## src/rtl/instruction_fetch.sv

```systemverilog
// rtl/instruction_fetch.sv - two-byte instruction fetch unit with decoder handshake and PC control
//
// Purpose: reads a 16-bit instruction as two byte reads (high byte at pc_count,
// low byte at pc_count+1), presents it to the decoder with instr_valid/instr_ready,
// then pulses IncPC or LoadPC and waits SETTLE_CYC cycles for the counter to settle.
//
// Ports:
//   clk, reset (async, active-low)    clock and reset
//   run                               level enable for fetching
//   pc_count                          current program address
//   mem_rd/mem_addr/mem_data/mem_valid byte-wide memory read interface
//   instr/instr_valid/instr_ready     decoder handshake
//   br_take/br_target                 branch request, sampled on accept
//   IncPC/LoadPC/new_count            program counter control pulses
//   halted                            sticky, HALT_OP consumed
//   fetch_err                         sticky, memory timeout
//
// Optional feature: define FETCH_TIMEOUT_EN to enable the memory response timeout.

module instruction_fetch #(
  parameter int         ADDR_W      = 8,
  parameter logic [3:0] HALT_OP     = 4'b1111,
  parameter int         SETTLE_CYC  = 2,
  parameter int         TIMEOUT_CYC = 15
) (
  input  logic              clk,
  input  logic              reset,
  input  logic              run,
  input  logic [ADDR_W-1:0] pc_count,
  output logic              mem_rd,
  output logic [ADDR_W-1:0] mem_addr,
  input  logic [7:0]        mem_data,
  input  logic              mem_valid,
  output logic [15:0]       instr,
  output logic              instr_valid,
  input  logic              instr_ready,
  input  logic              br_take,
  input  logic [ADDR_W-1:0] br_target,
  output logic              IncPC,
  output logic              LoadPC,
  output logic [ADDR_W-1:0] new_count,
  output logic              halted,
  output logic              fetch_err
);

  typedef enum logic [2:0] {
    S_IDLE, S_RD_HI, S_GAP, S_RD_LO, S_PRESENT, S_SETTLE, S_HALT, S_ERR
  } state_t;

  state_t            r_state;
  logic              r_mem_rd;
  logic [ADDR_W-1:0] r_mem_addr;
  logic [15:0]       r_instr;
  logic              r_instr_valid;
  logic              r_inc_pc;
  logic              r_load_pc;
  logic [ADDR_W-1:0] r_new_count;
  logic              r_halted;
  logic [2:0]        r_settle_cnt;

  logic [ADDR_W-1:0] w_addr_lo;
  logic              w_timeout;

  // Low byte address wraps naturally modulo 2^ADDR_W.
  assign w_addr_lo = pc_count + ADDR_W'(1);

`ifdef FETCH_TIMEOUT_EN
  localparam int TO_W = $clog2(TIMEOUT_CYC + 1);

  logic [TO_W-1:0] r_to_cnt;
  logic            r_fetch_err;

  // Fires on the last of TIMEOUT_CYC request cycles unless the data arrives then.
  assign w_timeout = r_mem_rd & ~mem_valid & (r_to_cnt == TO_W'(TIMEOUT_CYC - 1));
  assign fetch_err = r_fetch_err;

  always_ff @(posedge clk or negedge reset) begin
    if (!reset) begin
      r_to_cnt    <= '0;
      r_fetch_err <= 1'b0;
    end else begin
      if (!r_mem_rd || mem_valid) begin
        r_to_cnt <= '0;
      end else if (!w_timeout) begin
        r_to_cnt <= r_to_cnt + TO_W'(1);
      end
      if (w_timeout) begin
        r_fetch_err <= 1'b1;
      end
    end
  end
`else
  assign w_timeout = 1'b0;
  assign fetch_err = 1'b0;
`endif

  always_ff @(posedge clk or negedge reset) begin
    if (!reset) begin
      r_state       <= S_IDLE;
      r_mem_rd      <= 1'b0;
      r_mem_addr    <= '0;
      r_instr       <= '0;
      r_instr_valid <= 1'b0;
      r_inc_pc      <= 1'b0;
      r_load_pc     <= 1'b0;
      r_new_count   <= '0;
      r_halted      <= 1'b0;
      r_settle_cnt  <= '0;
    end else begin
      // PC pulses are single-cycle by default.
      r_inc_pc  <= 1'b0;
      r_load_pc <= 1'b0;
      case (r_state)
        S_IDLE: begin
          if (run) begin
            r_state    <= S_RD_HI;
            r_mem_rd   <= 1'b1;
            r_mem_addr <= pc_count;
          end
        end
        S_RD_HI: begin
          if (mem_valid) begin
            r_instr[15:8] <= mem_data;
            r_mem_rd      <= 1'b0;
            r_state       <= S_GAP;
          end else if (w_timeout) begin
            r_mem_rd <= 1'b0;
            r_state  <= S_ERR;
          end
        end
        // One idle cycle so the memory sees two distinct requests.
        S_GAP: begin
          r_mem_rd   <= 1'b1;
          r_mem_addr <= w_addr_lo;
          r_state    <= S_RD_LO;
        end
        S_RD_LO: begin
          if (mem_valid) begin
            r_instr[7:0]  <= mem_data;
            r_mem_rd      <= 1'b0;
            r_instr_valid <= 1'b1;
            r_state       <= S_PRESENT;
          end else if (w_timeout) begin
            r_mem_rd <= 1'b0;
            r_state  <= S_ERR;
          end
        end
        S_PRESENT: begin
          if (instr_ready) begin
            r_instr_valid <= 1'b0;
            r_settle_cnt  <= '0;
            if (r_instr[15:12] == HALT_OP) begin
              r_halted <= 1'b1;
              r_state  <= S_HALT;
            end else if (br_take) begin
              r_load_pc   <= 1'b1;
              r_new_count <= br_target;
              r_state     <= S_SETTLE;
            end else begin
              r_inc_pc <= 1'b1;
              r_state  <= S_SETTLE;
            end
          end
        end
        // First SETTLE cycle carries the pulse; SETTLE_CYC idle cycles follow.
        S_SETTLE: begin
          if (r_settle_cnt == 3'(SETTLE_CYC)) begin
            if (run) begin
              r_state    <= S_RD_HI;
              r_mem_rd   <= 1'b1;
              r_mem_addr <= pc_count;
            end else begin
              r_state <= S_IDLE;
            end
          end else begin
            r_settle_cnt <= r_settle_cnt + 3'd1;
          end
        end
        S_HALT:  r_state <= S_HALT;
        S_ERR:   r_state <= S_ERR;
        default: r_state <= S_IDLE;
      endcase
    end
  end

  assign mem_rd      = r_mem_rd;
  assign mem_addr    = r_mem_addr;
  assign instr       = r_instr;
  assign instr_valid = r_instr_valid;
  assign IncPC       = r_inc_pc;
  assign LoadPC      = r_load_pc;
  assign new_count   = r_new_count;
  assign halted      = r_halted;

endmodule

```

## config.mk

```make
export PLATFORM = asap7
export DESIGN_NAME = instruction_fetch
export DESIGN_NICKNAME = d
export VERILOG_FILES = /design/src/rtl/instruction_fetch.sv
export SDC_FILE = /design/constraint.sdc
export NUM_CORES = 1
export LEC_CHECK = 0
export BUFFER_PORTS_ARGS = -buffer_cell BUFx4_ASAP7_75t_R
export CAP_MARGIN = 0
export CORE_MARGIN = 2
export CORE_UTILIZATION = 58
export CORNER = WC
export DETAILED_ROUTE_END_ITERATION = 16
export PLACE_DENSITY_LB_ADDON = 0.25
export SKIP_LAST_GASP = 1
export SLEW_MARGIN = 20
export SYNTH_ARGS = -nofsm -noshare
export SYNTH_HDL_FRONTEND = slang
export SYNTH_SLANG_ARGS = --single-unit
```

## constraint.sdc

```tcl
# times in ps, capacitances in fF
create_clock -name clk -period 980 [get_ports clk]
set_clock_uncertainty 20 [all_clocks]
set_input_delay 147 -clock clk [delete_from_list [all_inputs] [get_ports clk]]
set_output_delay 147 -clock clk [all_outputs]
set_load 5 [all_outputs]
```

After elaboration in Yosys (flattened, before gate mapping) --
Cells that the tools add are included.
Word-level totals: bits in registers 43, word-level logic and storage cells 74
Cells by class: $add $sub $neg 2, equal/unequal tests 16, mux-type cells 29, bitwise gates (word level) 1, reduce and logical (&&, ||, !) cells 15
Operator list (count):
- case mux 3 bit (8 select lines) | 1
- case mux 8 bit (3 select lines) | 1
- two-way mux 3 bit | 7
- two-way mux 8 bit | 2
- two-way mux 1 bit | 14
- == test 3 bit, second input constant | 4
- != test 2 bit, second input constant | 6
- AND reduction 3 bit | 4
- == test 3 x 2 -> 1 bit, second input constant | 3
- adder 8 x 1 -> 8 bit, second input constant | 1
- case mux 3 bit (2 select lines) | 1
- AND reduction 2 bit | 3
- AND reduction 5 bit | 1
- == test 4 bit, second input constant | 1
- case mux 1 bit (4 select lines) | 1
- AND reduction 4 bit | 1
- nonzero test 2 bit | 2
- nonzero test 4 bit | 1
- adder 3 x 1 -> 3 bit, second input constant | 1
- == test 3 x 1 -> 1 bit, second input constant | 1
- zero test 3 bit | 1
- nonzero test 3 bit | 1
- two-way mux 2 bit | 1
- != test 2 x 1 -> 1 bit, second input constant | 1
- 3 further kinds | 3

Longest topological paths before layout --
Gate-level depths: netlist of the first run.
depth in word-level cells 4, mapped depth 6, mapped depth without buffers 4

Worst setup path after synthesis of the first run --
Ideal clock, no wire load.
path kind input port to flip-flop, start point input pc_count[1], end point register r_mem_addr[6], in the netlist mem_addr[6], library setup time 34.6 ps, arrival time 366.9 ps, required time 925.4 ps, setup slack 558.5 ps, stages on the path 4, path buffers 0, cell sequence AND2x2 > AND5x1 > AND5x1 > OA31x2
On the way: word-level cells in the longest chain between the ends 2
RTL lines:
- start, declared | RTL line 29 | input logic [ADDR_W-1:0] pc_count,
- adder 8 x 1 -> 8 bit | RTL line 65 | assign w_addr_lo = pc_count + ADDR_W'(1);
- case mux 8 bit (3 select lines) | RTL line 113 | case (r_state)
- end signal, assigned | RTL line 118 | r_mem_addr <= pc_count;
- end signal, assigned | RTL line 134 | r_mem_addr <= w_addr_lo;
- end signal, assigned | RTL line 171 | r_mem_addr <= pc_count;
- end, declared | RTL line 52 | logic [ADDR_W-1:0] r_mem_addr;
Every way passes these cells. A chain may end at the register's enable or synchronous reset.

Worst setup path in the final report of the first run --
start point register r_state[2], end point register r_instr[4], in the netlist instr[4]
On the way: word-level cells in the longest chain between the ends 2
RTL lines:
- start, declared | RTL line 50 | state_t r_state;
- start signal, assigned | RTL line 99 | r_state <= S_IDLE;
- start signal, assigned | RTL line 116 | r_state <= S_RD_HI;
- start signal, assigned | RTL line 125 | r_state <= S_GAP;
- == test 3 x 2 -> 1 bit | RTL line 113
- AND reduction 2 bit (no source line)
- end signal, assigned | RTL line 139 | r_instr[7:0] <= mem_data;
- end, declared | RTL line 53 | logic [15:0] r_instr;
Every way passes these cells.

==> flow_results.org, run 1 <==
** Synth
- Post-synth ARST share :: 1.000
- Mapped cell area :: 34.45 sq um
- Syn_area_per_cell :: 0.1442 sq um
- After technology mapping, the gate count stands at 239.
- Yosys synthesis warning count :: 1
- Sequential fraction of the synthesis area :: 0.4731
- Most frequently used flop master after synthesis :: DFFASRHQNx1
- Number of distinct library cells after synthesis :: 33
- Synthesis inferred 43 register bits.

** Worst hold path
- The worst hold path belongs to the class in -> async.

** Final layout
- Finished Core Util :: 0.7954
- Excluding fillers, the count of instances in the completed layout stands at approximately 400.
- The finished cells cover 44.15 sq um.
- 0 antenna diodes ended up in the layout.
- Share of cells above drive strength 1 :: 0.3372
- For this run, the post-layout net count is 373.
- Area growth from synthesis to final layout :: 28.14%
- After filler insertion, the fill cell instance count of the layout stands at 263.

** STA
- The worst path needs 533.2 ps of the cycle, external delays included.
- In this run the tightest slew margin relative to its limit is 0.2776.
- On the final layout, the worst hold slack is between 50 and 60 ps.
- Setup slack closes at between 400 and 500 ps.
- Slew at the pin with the worst max-slew slack :: between 200 and 250 ps
- The number of endpoints with negative hold slack in the final report was 0.
- Summed negative setup slack over all endpoints :: 0 ps
- RSZ-0062 raised after global routing :: false
- In the finished design, the share of the clock period the worst path needs comes to 0.5441.
- Highest attainable clock frequency :: 1875 MHz
- Final setup violation count :: 0
- The count of final max-slew check failures came to 0.

** GRT
- Entering global routing, the biggest net connects 44 pins.
- Via count of the first global-routing pass :: 2159
- Overflow after GRT :: 0
- Wire length of the first global-routing pass :: 1.108 mm
- M4 layer usage reported by global route :: 0.02685
- For this run, global-route usage on M3 was measured as 0.1297.
- Total track usage :: 0.06193
- Global-route M2 utilization :: 0.1279
- Global routing's busiest layer :: M3

** Clock tree
- Number of hold buffers added after cts :: 0
- Level count of the clock H-tree :: 2
- Gates resized during post-CTS repair numbered 0.
- Clock root buffer :: BUFx2
- Worst-case clock buffer depth :: 2
- Inserted Clock Buffers :: 5
- The tree built by TritonCTS fans out to 43 sinks.
- At the later pin of the worst-skew pair, clock insertion delay measures 84 ps.
- TritonCTS clock tree :: built
- Number of buffers added for setup after CTS :: 0
- Clock-pin slew was measured on the worst setup and hold paths at 66 ps.

** Floorplanning
- The floorplan has 27 rows.
- The die covers 137.1 sq um.
- Die span in y :: 11.71 microns
- For this configuration, the core starts out at a cell density of 0.6207.
- Die width :: 11.71 microns
- In this run the count of I/O pins placed on the die edge is 68.
- The total area inside the core boundary comes to 55.51 sq um.

** Worst setup path
- Measured in cells, the most critical reg-to-reg path has a length of 4.
- Buf/Inv on CP :: 1
- For this design, the slowest cell found on the critical path is DFFASRHQNx1.
- Startpoint type of the worst setup path :: register
- The startpoint identified for the worst register-to-register timing path is r_state[2].
- Worst-case register-to-register setup slack :: 447 ps
- Worst r2r dst :: instr[4]
- Launch point of the critical path :: r_state[2]
- Crit. path cell count :: 4
- Worst Path Class, Setup :: reg -> reg
- Critical Path End Type :: register
- Worst path cell trace :: INVx1, OR4x1, NAND2x1, OA21x2
- Critical path arrival :: 571 ps
- Largest stage delay, worst path :: 160 ps
- WP data required :: 1018 ps
- CP top delay family :: simple AND/OR/NAND/NOR gates
- Along the worst path, the maximum fanout reaches 17.
- Endpoint of the worst setup timing path :: instr[4]

** Place
- Standard cell area after detailed placement :: 43.49 sq um
- The HPWL after detailed placement is approximately 560 microns.
- PortBufs :: 66
- At the end of routability-driven placement, the weighted congestion stood at 0.5334.
- Pre-CTS setup slack :: 459.6 ps
- Including well taps, the total number of placed cells is 390.

** Routing
- The detail route stage leaves a number of antenna-violating nets equal to 0.
- Wire length per cell after detailed routing :: 1.734 microns
- Detailed-route wire length :: approximately 690 microns
- Vias after detailed routing :: roughly 2400
- After detailed routing, the number of vias per cell comes to approximately 6.0.
- Initial DRT Pass Iterations :: 2
- After the first detailed-routing iteration, the DRC count stood at between 90 and 100.
- For this run, design rule violations remaining after detail routing come to 0.

** Power
- Areal power density over the cells :: 1546 nW/um^2
- VDD IR max :: 0.5137 mV
- Summing internal, switching and leakage power gives between 60 and 70 uW.
- In this run the static leakage power is 449.0 nW.

** Run status
- The run finished with clean final reports.

** Run
- Max-capacitance violation count :: 0
[synth_stat cells, types with 2 or more instances]
master       count  area (sq um)
AO21x1          25         2.187
AO211x2          4        0.9331
OR2x2            2        0.1750
INVx1           51         2.231
OA31x2           7         1.531
AOI21x1          6        0.6998
OA211x2          5        0.5832
NAND2x1         14         1.225
AND4x1           5        0.5103
OR4x1            3        0.3062
XNOR2x2          5        0.8019
AND5x1           4        0.4666
OAI21x1          4        0.4666
DFFASRHQNx1     43         16.30
OA21x2          11         1.123
BUFx2            6        0.4374
OR3x1            3        0.2624
AND3x1           7        0.6124
NOR2x1          18         1.575
BUFx3            3        0.2624
[cell usage in the layout, fill, tap and decap left out]
master       count
AND2x2           1
AND2x4           1
AND3x1           7
AND4x1           5
AND5x1           4
AND5x2           1
AO211x2          4
AO21x1          25
AO21x2           1
AOI21x1          6
BUFx2            5
BUFx4           66
DFFASRHQNx1     43
INVx1           51
INVx2            1
INVx3            1
INVx5            1
INVx6            1
NAND2x1         14
NAND3x1          1
NOR2x1          18
NOR2x2           1
OA211x2          5
OA21x2          11
OA31x2           7
OAI21x1          4
OR2x2            2
OR3x1            3
OR4x1            3
OR4x2            1
TIEHIx1         43
TIELOx1          1
XNOR2x2          5
XOR2x2           1
[kinds of logic (layout without fill, tap and decap cells)]
logic type | Yosys count | after routing | synth area share
compound gates | 63 | 63 | 0.2213
other cells | 2 | 44 | 0.002539
simple gates | 62 | 62 | 0.1765
xor+xnor | 6 | 6 | 0.02793
buf+inv | 63 | 126 | 0.09860
flops | 43 | 43 | 0.4731
[worst min path at each step]
stage	from	end	slack, ps	depth (start not counted)
CTS	reset	instr[11]	59	1
finish	reset	instr[11]	57	1
global placement	instr_valid	instr_valid	64	1
global route	reset	instr[11]	54	1
floorplan	instr_valid	instr_valid	60	1
detailed placement	instr_valid	instr_valid	65	1
[area by class of cell]
cell class,instances,area [sq um],area share
clock buffer,5,0.3645,0.008256
inverter,52,2.289,0.05185
multi-input combinational,131,14.67,0.3322
tap,54,1.575,0.03567
tie,44,1.925,0.04359
timing repair buffer,66,6.736,0.1526
clock inverter,3,0.2916,0.006605
sequential,43,16.30,0.3692
[power breakdown]
part           switching (mW)  internal (mW)
combinational         0.00680        0.00598
clock                  0.0145        0.00576
sequential           0.000688         0.0341
total                  0.0220         0.0458
[sequential cells by signal (all words and copies together) (netlist names)]
signal,count
mem_addr,8
instr,16
IncPC,1
r_settle_cnt,3
LoadPC,1
mem_rd,1
r_state,3
new_count,8
halted,1
instr_valid,1
[routing by layer]
layer	vias to the layer above	wire, microns
M6	0	0
M7	-	0
M2	1263	241
M1	938	-
M4	39	71
M3	156	349
M5	0	28
[worst register-to-register path, stage by stage (launching register included)]
cell and delay, ps:
DFFASRHQNx1 160, INVx1 94, OR4x1 151, NAND2x1 45, OA21x2 39
Note: power is estimated with default switching activity, not from simulation.
==> inputs of run 2 (changes only) <==
--- a/config.mk
+++ b/config.mk
@@ -8,7 +8,7 @@
 export BUFFER_PORTS_ARGS = -buffer_cell BUFx4_ASAP7_75t_R
 export CAP_MARGIN = 0
 export CORE_MARGIN = 2
-export CORE_UTILIZATION = 58
+export CORE_UTILIZATION = 49
 export CORNER = WC
 export DETAILED_ROUTE_END_ITERATION = 16
 export PLACE_DENSITY_LB_ADDON = 0.25
==> constraint.sdc (replaced) <==
# times in ps, capacitances in fF
create_clock -name clk -period 480 [get_ports clk]
set_clock_uncertainty 20 [all_clocks]
set_input_delay 72 -clock clk [delete_from_list [all_inputs] [get_ports clk]]
set_output_delay 72 -clock clk [all_outputs]
set_load 5 [all_outputs]
==> run 2 against run 1 <==
Cell count up 8.0%. Clock-buffer cell count unchanged. Via count up 5.9%. Clock power up 100%. Total power up 110%. Sequential share of layout area down 1.8 points. Largest cell class unchanged. Highest routed layer unchanged.
==> flow_results.org, run 2 (synthesized netlist as in run 1, its figures left out) <==
** Floorplanning
- Initial standard-cell utilization of the core :: 0.5115 (-0.1092)
- Core area :: 67.36 sq um (+21%)
- Die span in y :: 12.39 microns (+5.8%)
- Row Count :: 30 (+11%)
- Die width :: 12.39 microns (+5.8%)
- Number of top-level pins :: 68 (unchanged)
- Full die area :: 153.4 sq um (+12%)

** Final layout
- The combined area of the multi-input logic cells is 14.67 sq um (unchanged).
- NumNets Final :: 399 (+7.0%)
- The area growth from synthesis to layout is 34.83%.
- The top cell types in the final layout, fill and taps aside, are BUFx4, INVx1, DFFASRHQNx1, TIEHIx1, BUFx2.
- Post-route cell area :: 46.45 sq um (+5.2%)
- Leaving out fill and tap cells, the most frequent cell in the layout is BUFx4.
- Cell Count, Final, Fillers Out :: 430 (+8.0%)
- The layout cell share with drive strength beyond 1 was 0.3838 (+0.04657).
- Number of antenna diodes :: 0 (unchanged)
- The number of flip-flops under the largest register name is 16 (unchanged).
- Number of fillers in the final layout :: 362 (+38%)
- Sequential Area :: 16.30 sq um (unchanged)
- Finished Core Util :: 0.6896 (-0.1058)

** Routing
- Detailed-route wire length :: 721 microns (+4.5%)
- Vias after detailed routing :: 2538 (+5.9%)
- Number of violations reported at the end of detailed-routing iteration 0 :: 46 (-52%)
- The routed wirelength normalized by instance count was 1.677 microns (-3.3%).
- Remaining antenna violation count :: 0 (unchanged)
- The remaining design rule violation count was 0 (unchanged).
- Via-to-Cell Ratio :: 5.902 (-2.0%)
- Initial DRT Pass Iterations :: 4 (+2)

** STA
- The number of endpoints with negative hold slack in the final report came to 0 (unchanged).
- Minimum clock period after layout :: 435.1 ps (-98.11 ps)
- Highest attainable clock frequency :: 2298 MHz (+23%)
- The setup slack after layout is 44.89 ps (-401.9 ps).
- Summed negative setup slack over all endpoints :: 0 ps (unchanged)
- The number of endpoints failing setup at the final stage is 0 (unchanged).
- RSZ-0062 raised after global routing :: false
- Slew at the pin with the worst max-slew slack :: 152.0 ps (-79.20 ps)
- The worst slack on hold paths is 9.774 ps (-46.83 ps).
- The count of final max-slew check failures was 0 (unchanged).
- The ratio of final minimum period to clock period came to 0.9065 (+0.3624).
- Worst-case headroom to the max-slew limit :: 0.5251 (+0.2475)

** GRT
- The global-route wire length before repair was 1.170 mm (+5.6%).
- The via count of the first global-routing pass was 2416 (+12%).
- Largest net degree at the start of global routing :: 44 (unchanged)
- The overall fraction of global-route tracks in use was 0.05941 (-0.002527).
- Overflow after GRT :: 0 (unchanged)

** Worst setup path
- CP Max Fanout :: 17 (unchanged)
- Critical path arrival :: 474 ps (-97 ps)
- The worst setup path is captured at a register.
- For this design, the slowest cell found on the critical path is DFFASRHQNx1.
- WP data required :: 519 ps (-499 ps)
- Worst path cell trace :: BUFx3, OR4x1, BUFx2, NAND2x1, OA21x2
- The delay of the slowest cell on the worst path is 139 ps (-22 ps).
- Startpoint type of the worst setup path :: register
- Worst Path Class, Setup :: reg -> reg

** Power
- VDD IR max :: 1.206 mV (+130%)
- Final Power :: 141.1 uW (+110%)
- Areal power density over the cells :: 3037 nW/um^2 (+96%)
- The leakage power is 481.2 nW (+7.2%).

** Clock tree
- Number of buffers added for setup after CTS :: 0 (unchanged)
- In this run the clock root is driven by a BUFx2.
- The clock insertion delay at the later pin of the skew report was 85 ps (about the same).
- The number of levels in the clock H-tree was 2 (unchanged).
- TritonCTS built the clock tree.
- The number of buffers created by CTS was 5 (unchanged).
- The number of buffers between clock root and the deepest sink is 2 (unchanged).
- The clock-pin slew on the worst setup and hold paths was 67 ps (about the same).
- CTS Sinks :: 43 (unchanged)

** Place
- The cell count after placement was 402 (+3.1%).
- Standard cell area after detailed placement :: 44.13 sq um (+1.5%)
- PortBufs :: 66 (unchanged)
- Placer congestion estimate :: 0.5601 (+5.0%)
- DP Wirelength :: 561.2 microns (+0.50%)
- Pre-CTS setup slack :: 58.77 ps (-400.8 ps)

** Worst hold path
- The worst hold path belongs to the class in -> reg.

** Run
- Max-capacitance violation count :: 0 (unchanged)

** Run status
- Status :: complete, no violations
==> run 2: cell type report <==
class / instances / share of cell area
tie: 44 / 0.04143
tap: 60 / 0.03766
sequential: 43 / 0.3509
clock buffer: 5 / 0.007847
inverter: 52 / 0.04928
timing repair buffer: 92 / 0.1864
clock inverter: 3 / 0.01067
multi-input combinational: 131 / 0.3158
==> run 2: path summary, 6_finish.rpt <==
path	startpoint	end	slack [ps]	cells past startpoint
worst min-delay path	pc_count[1]	mem_addr[1]	10	3
worst max register to register	r_state[0]	instr[2]	45	5
worst min register to register	instr_valid	instr_valid	64	1
min in group asynchronous	reset	instr[11]	26	3
worst max-delay path	r_state[0]	instr[2]	45	5
max in group asynchronous	reset	mem_addr[6]	361	3
==> run 2: where the power goes <==
group          total [mW]  internal [mW]  switching [mW]
Clock              0.0413         0.0117          0.0297
Sequential         0.0711         0.0696         0.00137
Combinational      0.0287         0.0139          0.0145
==> run 2: per-layer routing <==
| metal | global-route usage | routed length (microns) |
|---|---|---|
| M2 | 0.1214 | 252 |
| M7 | 0 | 0 |
| M5 | 0.02789 | 51 |
| M3 | 0.1154 | 340 |
| M4 | 0.02773 | 76 |
| M6 | 0 | 0 |
==> run 2: what timing repair did <==
action                                  in CTS  in global routing
resized for setup                            0                  0
hold buffers                                18                  2
hold endpoints to repair                    68                  4
endpoints found under the setup margin       0                  0
==> run 2: critical path, delay by kind of cell, from the launching register on <==
kind	cells	cell delay, ps
AOI/OAI and AO/OA	1	36
and+or+nand+nor	2	89
DFF	1	139
buffers and inverters	2	123
==> inputs of run 3 (changes only) <==
--- a/config.mk
+++ b/config.mk
@@ -7,9 +7,11 @@
 export LEC_CHECK = 0
 export BUFFER_PORTS_ARGS = -buffer_cell BUFx4_ASAP7_75t_R
 export CAP_MARGIN = 0
+export CORE_ASPECT_RATIO = 0.5
 export CORE_MARGIN = 2
 export CORE_UTILIZATION = 49
 export CORNER = WC
+export CTS_CLUSTER_SIZE = 16
 export DETAILED_ROUTE_END_ITERATION = 16
 export PLACE_DENSITY_LB_ADDON = 0.25
 export SKIP_LAST_GASP = 1
==> run 3 against run 2 <==
Routed wire length fell by 1.5%. Setup slack got worse by 2.7 ps. Global-route usage fell by 0.24 points. Worst hold slack got worse by 2.0 ps. Non-clock buffer count fell by 19. Die area rose by 2.7%. Flip-flop and latch count did not move.
==> flow_results.org, run 3 (synthesized netlist as in run 1, its figures left out) <==
** Clock tree
- Number of hold buffers added after cts :: 2 (-16)
- Clock transition at the register clock pins on the worst setup and hold paths after CTS :: 36 ps (-31 ps)
- Worst-case clock buffer depth :: 2 (unchanged)
- Clock latency of the later-clocked register in the worst-skew pair :: 81 ps (-3 ps)
- The cell sitting at the root of the clock tree is a BUFx4.
- The number of gates given a new drive strength after cts was 0 (unchanged).
- Number of buffers added for setup after CTS :: 0 (unchanged)
- The number of buffers created by CTS is 5 (unchanged).
- TritonCTS clock tree :: built
- The total clock sinks was 43 (unchanged).
- Level count of the clock H-tree :: 2 (unchanged)

** Final layout
- Post-route cell area :: 44.31 sq um (-4.6%)
- The post-layout utilization of the core was 0.6638 (-0.02578).
- The count of placed standard cells in the final layout, fillers left out came to 392 (-8.8%).
- Leaving out fill and tap cells, the most frequent cells in the layout are BUFx4, INVx1, DFFASRHQNx1, TIEHIx1, AO21x1.
- The library cell used most frequently in the layout, excluding fill and tap cells, is BUFx4.
- Number of antenna diodes :: 0 (unchanged)
- Share of cells above drive strength 1 :: 0.3486 (-0.03521)
- Area growth from synthesis to final layout :: 28.61%
- The net total in the final layout came to 380 (-4.8%).
- The number of flip-flops under the largest register name is 16 (unchanged).

** Floorplanning
- The width of the chip was 15.86 microns (+28%).
- The die height is 9.929 microns (-20%).
- The number of placed I/O pins came to 68 (unchanged).
- The starting density of the core came to 0.5162 (+0.004697).
- Core area :: 66.75 sq um (-0.91%)
- The number of rows in the core area came to 21 (-30%).
- Full die area :: 157.5 sq um (+2.7%)

** Power
- The leakage power came to 461.2 nW (-4.2%).
- The power per standard cell area was 3172 nW/um^2 (+4.4%).
- VDD IR max :: 1.410 mV (+17%)

** STA
- The max-slew headroom at the worst pin is 0.4864 (-0.03867).
- Post-route clock period utilization :: 0.9122 (+0.005721)
- Final number of max-transition violations :: 0 (unchanged)
- The number of endpoints with negative hold slack in the final report came to 0 (unchanged).
- The shortest period the worst path allows came to 437.9 ps (+2.746 ps).
- Slew at the pin with the worst max-slew slack :: 164.3 ps (+12.37 ps)
- The setup TNS after final layout came to 0 ps (unchanged).
- The number of endpoints failing setup at the final stage is 0 (unchanged).
- The fmax was 2284 MHz (-0.63%).
- Setup repair after global routing left no endpoint under its margin.
- The setup slack after layout is 42.15 ps (-2.746 ps).

** Routing
- The violation count after the first detailed-routing iteration is 98 (+110%).
- The remaining design rule violation count is 0 (unchanged).
- The final routed wirelength across all metal layers is 710 microns (-1.5%).
- The count of antenna-violating nets left after detailed routing came to 0 (unchanged).
- Routed length on M3 :: 299 microns (-12%)
- Vias after detailed routing :: 2435 (-4.1%)
- DRT M2 WL :: 275 microns (+9.1%)
- Wire length per cell after detailed routing :: 1.811 microns (+8.0%)
- The sum of M4 wire segment lengths after detailed routing came to 91 microns (+20%).
- Via-to-Cell Ratio :: 6.212 (+5.2%)
- The detailed-routing iteration count for the pre-antenna-repair pass is 3 (-1).

** Worst setup path
- The delay of the slowest cell on the worst path is 142 ps (+3 ps).
- Number of cell instances on the worst register-to-register path :: 5 (unchanged)
- Among the stages of the critical path, the cell type that occurs most often is AO21x1.
- Critical path's slowest cell :: DFFASRHQNx1
- The worst setup path is captured at a register.
- The required time reported for the critical path endpoint came to 515 ps (-5 ps).
- Worst-case register-to-register setup slack :: 42 ps (-3 ps)
- The startpoint identified for the worst register-to-register timing path is r_state[0].
- The highest net fanout along the worst path was 17 (unchanged).
- Worst r2r dst :: r_state[1]
- Critical path arrival :: 473 ps (-2 ps)
- Startpoint type of the worst setup path :: register
- Worst Path Class, Setup :: reg -> reg
- Worst path cell trace :: INVx2, AND4x1, BUFx2, AO21x1, AO21x1

** Worst hold path
- The worst hold path terminates at new_count[1].
- Worst Hold Launch :: br_target[1]
- The worst hold path depth is 2 (-1).
- Type of the worst min-delay path :: in -> reg

** Run
- Max-capacitance violation count :: 0 (unchanged)

** Place
- The cell count after placement is 383 (-4.7%).
- Placer congestion estimate :: 0.5663 (+1.1%)
- The area after detailed placement was 43.51 sq um (-1.4%).
- The number of buffers inserted by port buffering came to 66 (unchanged).
- DP Wirelength :: 552.9 microns (-1.5%)
- Pre-CTS setup slack :: 49.79 ps (-8.980 ps)

** Run status
- The flow ran to the end, and the final reports show no timing, DRC or antenna violations.

** GRT
- Wire length of the first global-routing pass :: 1.146 mm (-2.1%)
- The overflow left after global routing was 0 (unchanged).
- Largest net degree at the start of global routing :: 44 (unchanged)
- The via count of the first global-routing pass is 2229 (-7.7%).
- The overall fraction of global-route tracks in use was 0.05700 (-0.002408).
==> run 3: worst max path at each step <==
stage                from           to  slack (ps)  depth (start not counted)
2_1_floorplan  r_state[1]  mem_addr[6]          81                          4
3_3_place_gp   r_state[0]   r_state[1]          54                          5
3_5_place_dp   r_state[0]   r_state[1]          50                          5
4_1_cts        r_state[0]   r_state[1]          44                          5
5_1_grt        r_state[0]   r_state[1]          29                          5
6_report       r_state[0]   r_state[1]          42                          5
==> run 3: layout make-up <==
class                   instances  area [sq um]
clock buffers                   6        0.5832
inverters                      52         2.289
tie cells                      44         1.925
flip-flops and latches         43         16.30
clock inverters                 1       0.07290
repair buffers                 73         7.246
well taps                      42         1.225
multi-input cells             131         14.67
fillers                       365         22.44
==> run 3: worst max-delay path: cells and delay by family (launching register included) <==
family / cells / cell delay (ps)
simple gates: 1 / 54
flops: 1 / 142
buf+inv: 2 / 128
compound gates: 2 / 65
==> run 3: stage by stage <==
stage               power [mW]  hold WS, ps
floorplan              0.08782        23.75
global placement       0.09962        62.69
detailed placement     0.09986        63.97
CTS                     0.1421        4.893
global route            0.1469        1.692
finish                  0.1405        7.821
==> run 3: per-layer routing <==
layer,global-route usage,vias up,share of wire
M1,-,951,-
M2,0.1283,1296,0.39
M3,0.09384,144,0.42
M4,0.03614,44,0.13
M5,0.02561,0,0.062
M6,0,0,0
M7,0,-,0
==> run 3: report_power, final <==
group	internal (mW)	switching, mW
clock network	0.0170	0.0255
registers	0.0698	0.00133
logic	0.0124	0.0140
total	0.0993	0.0408
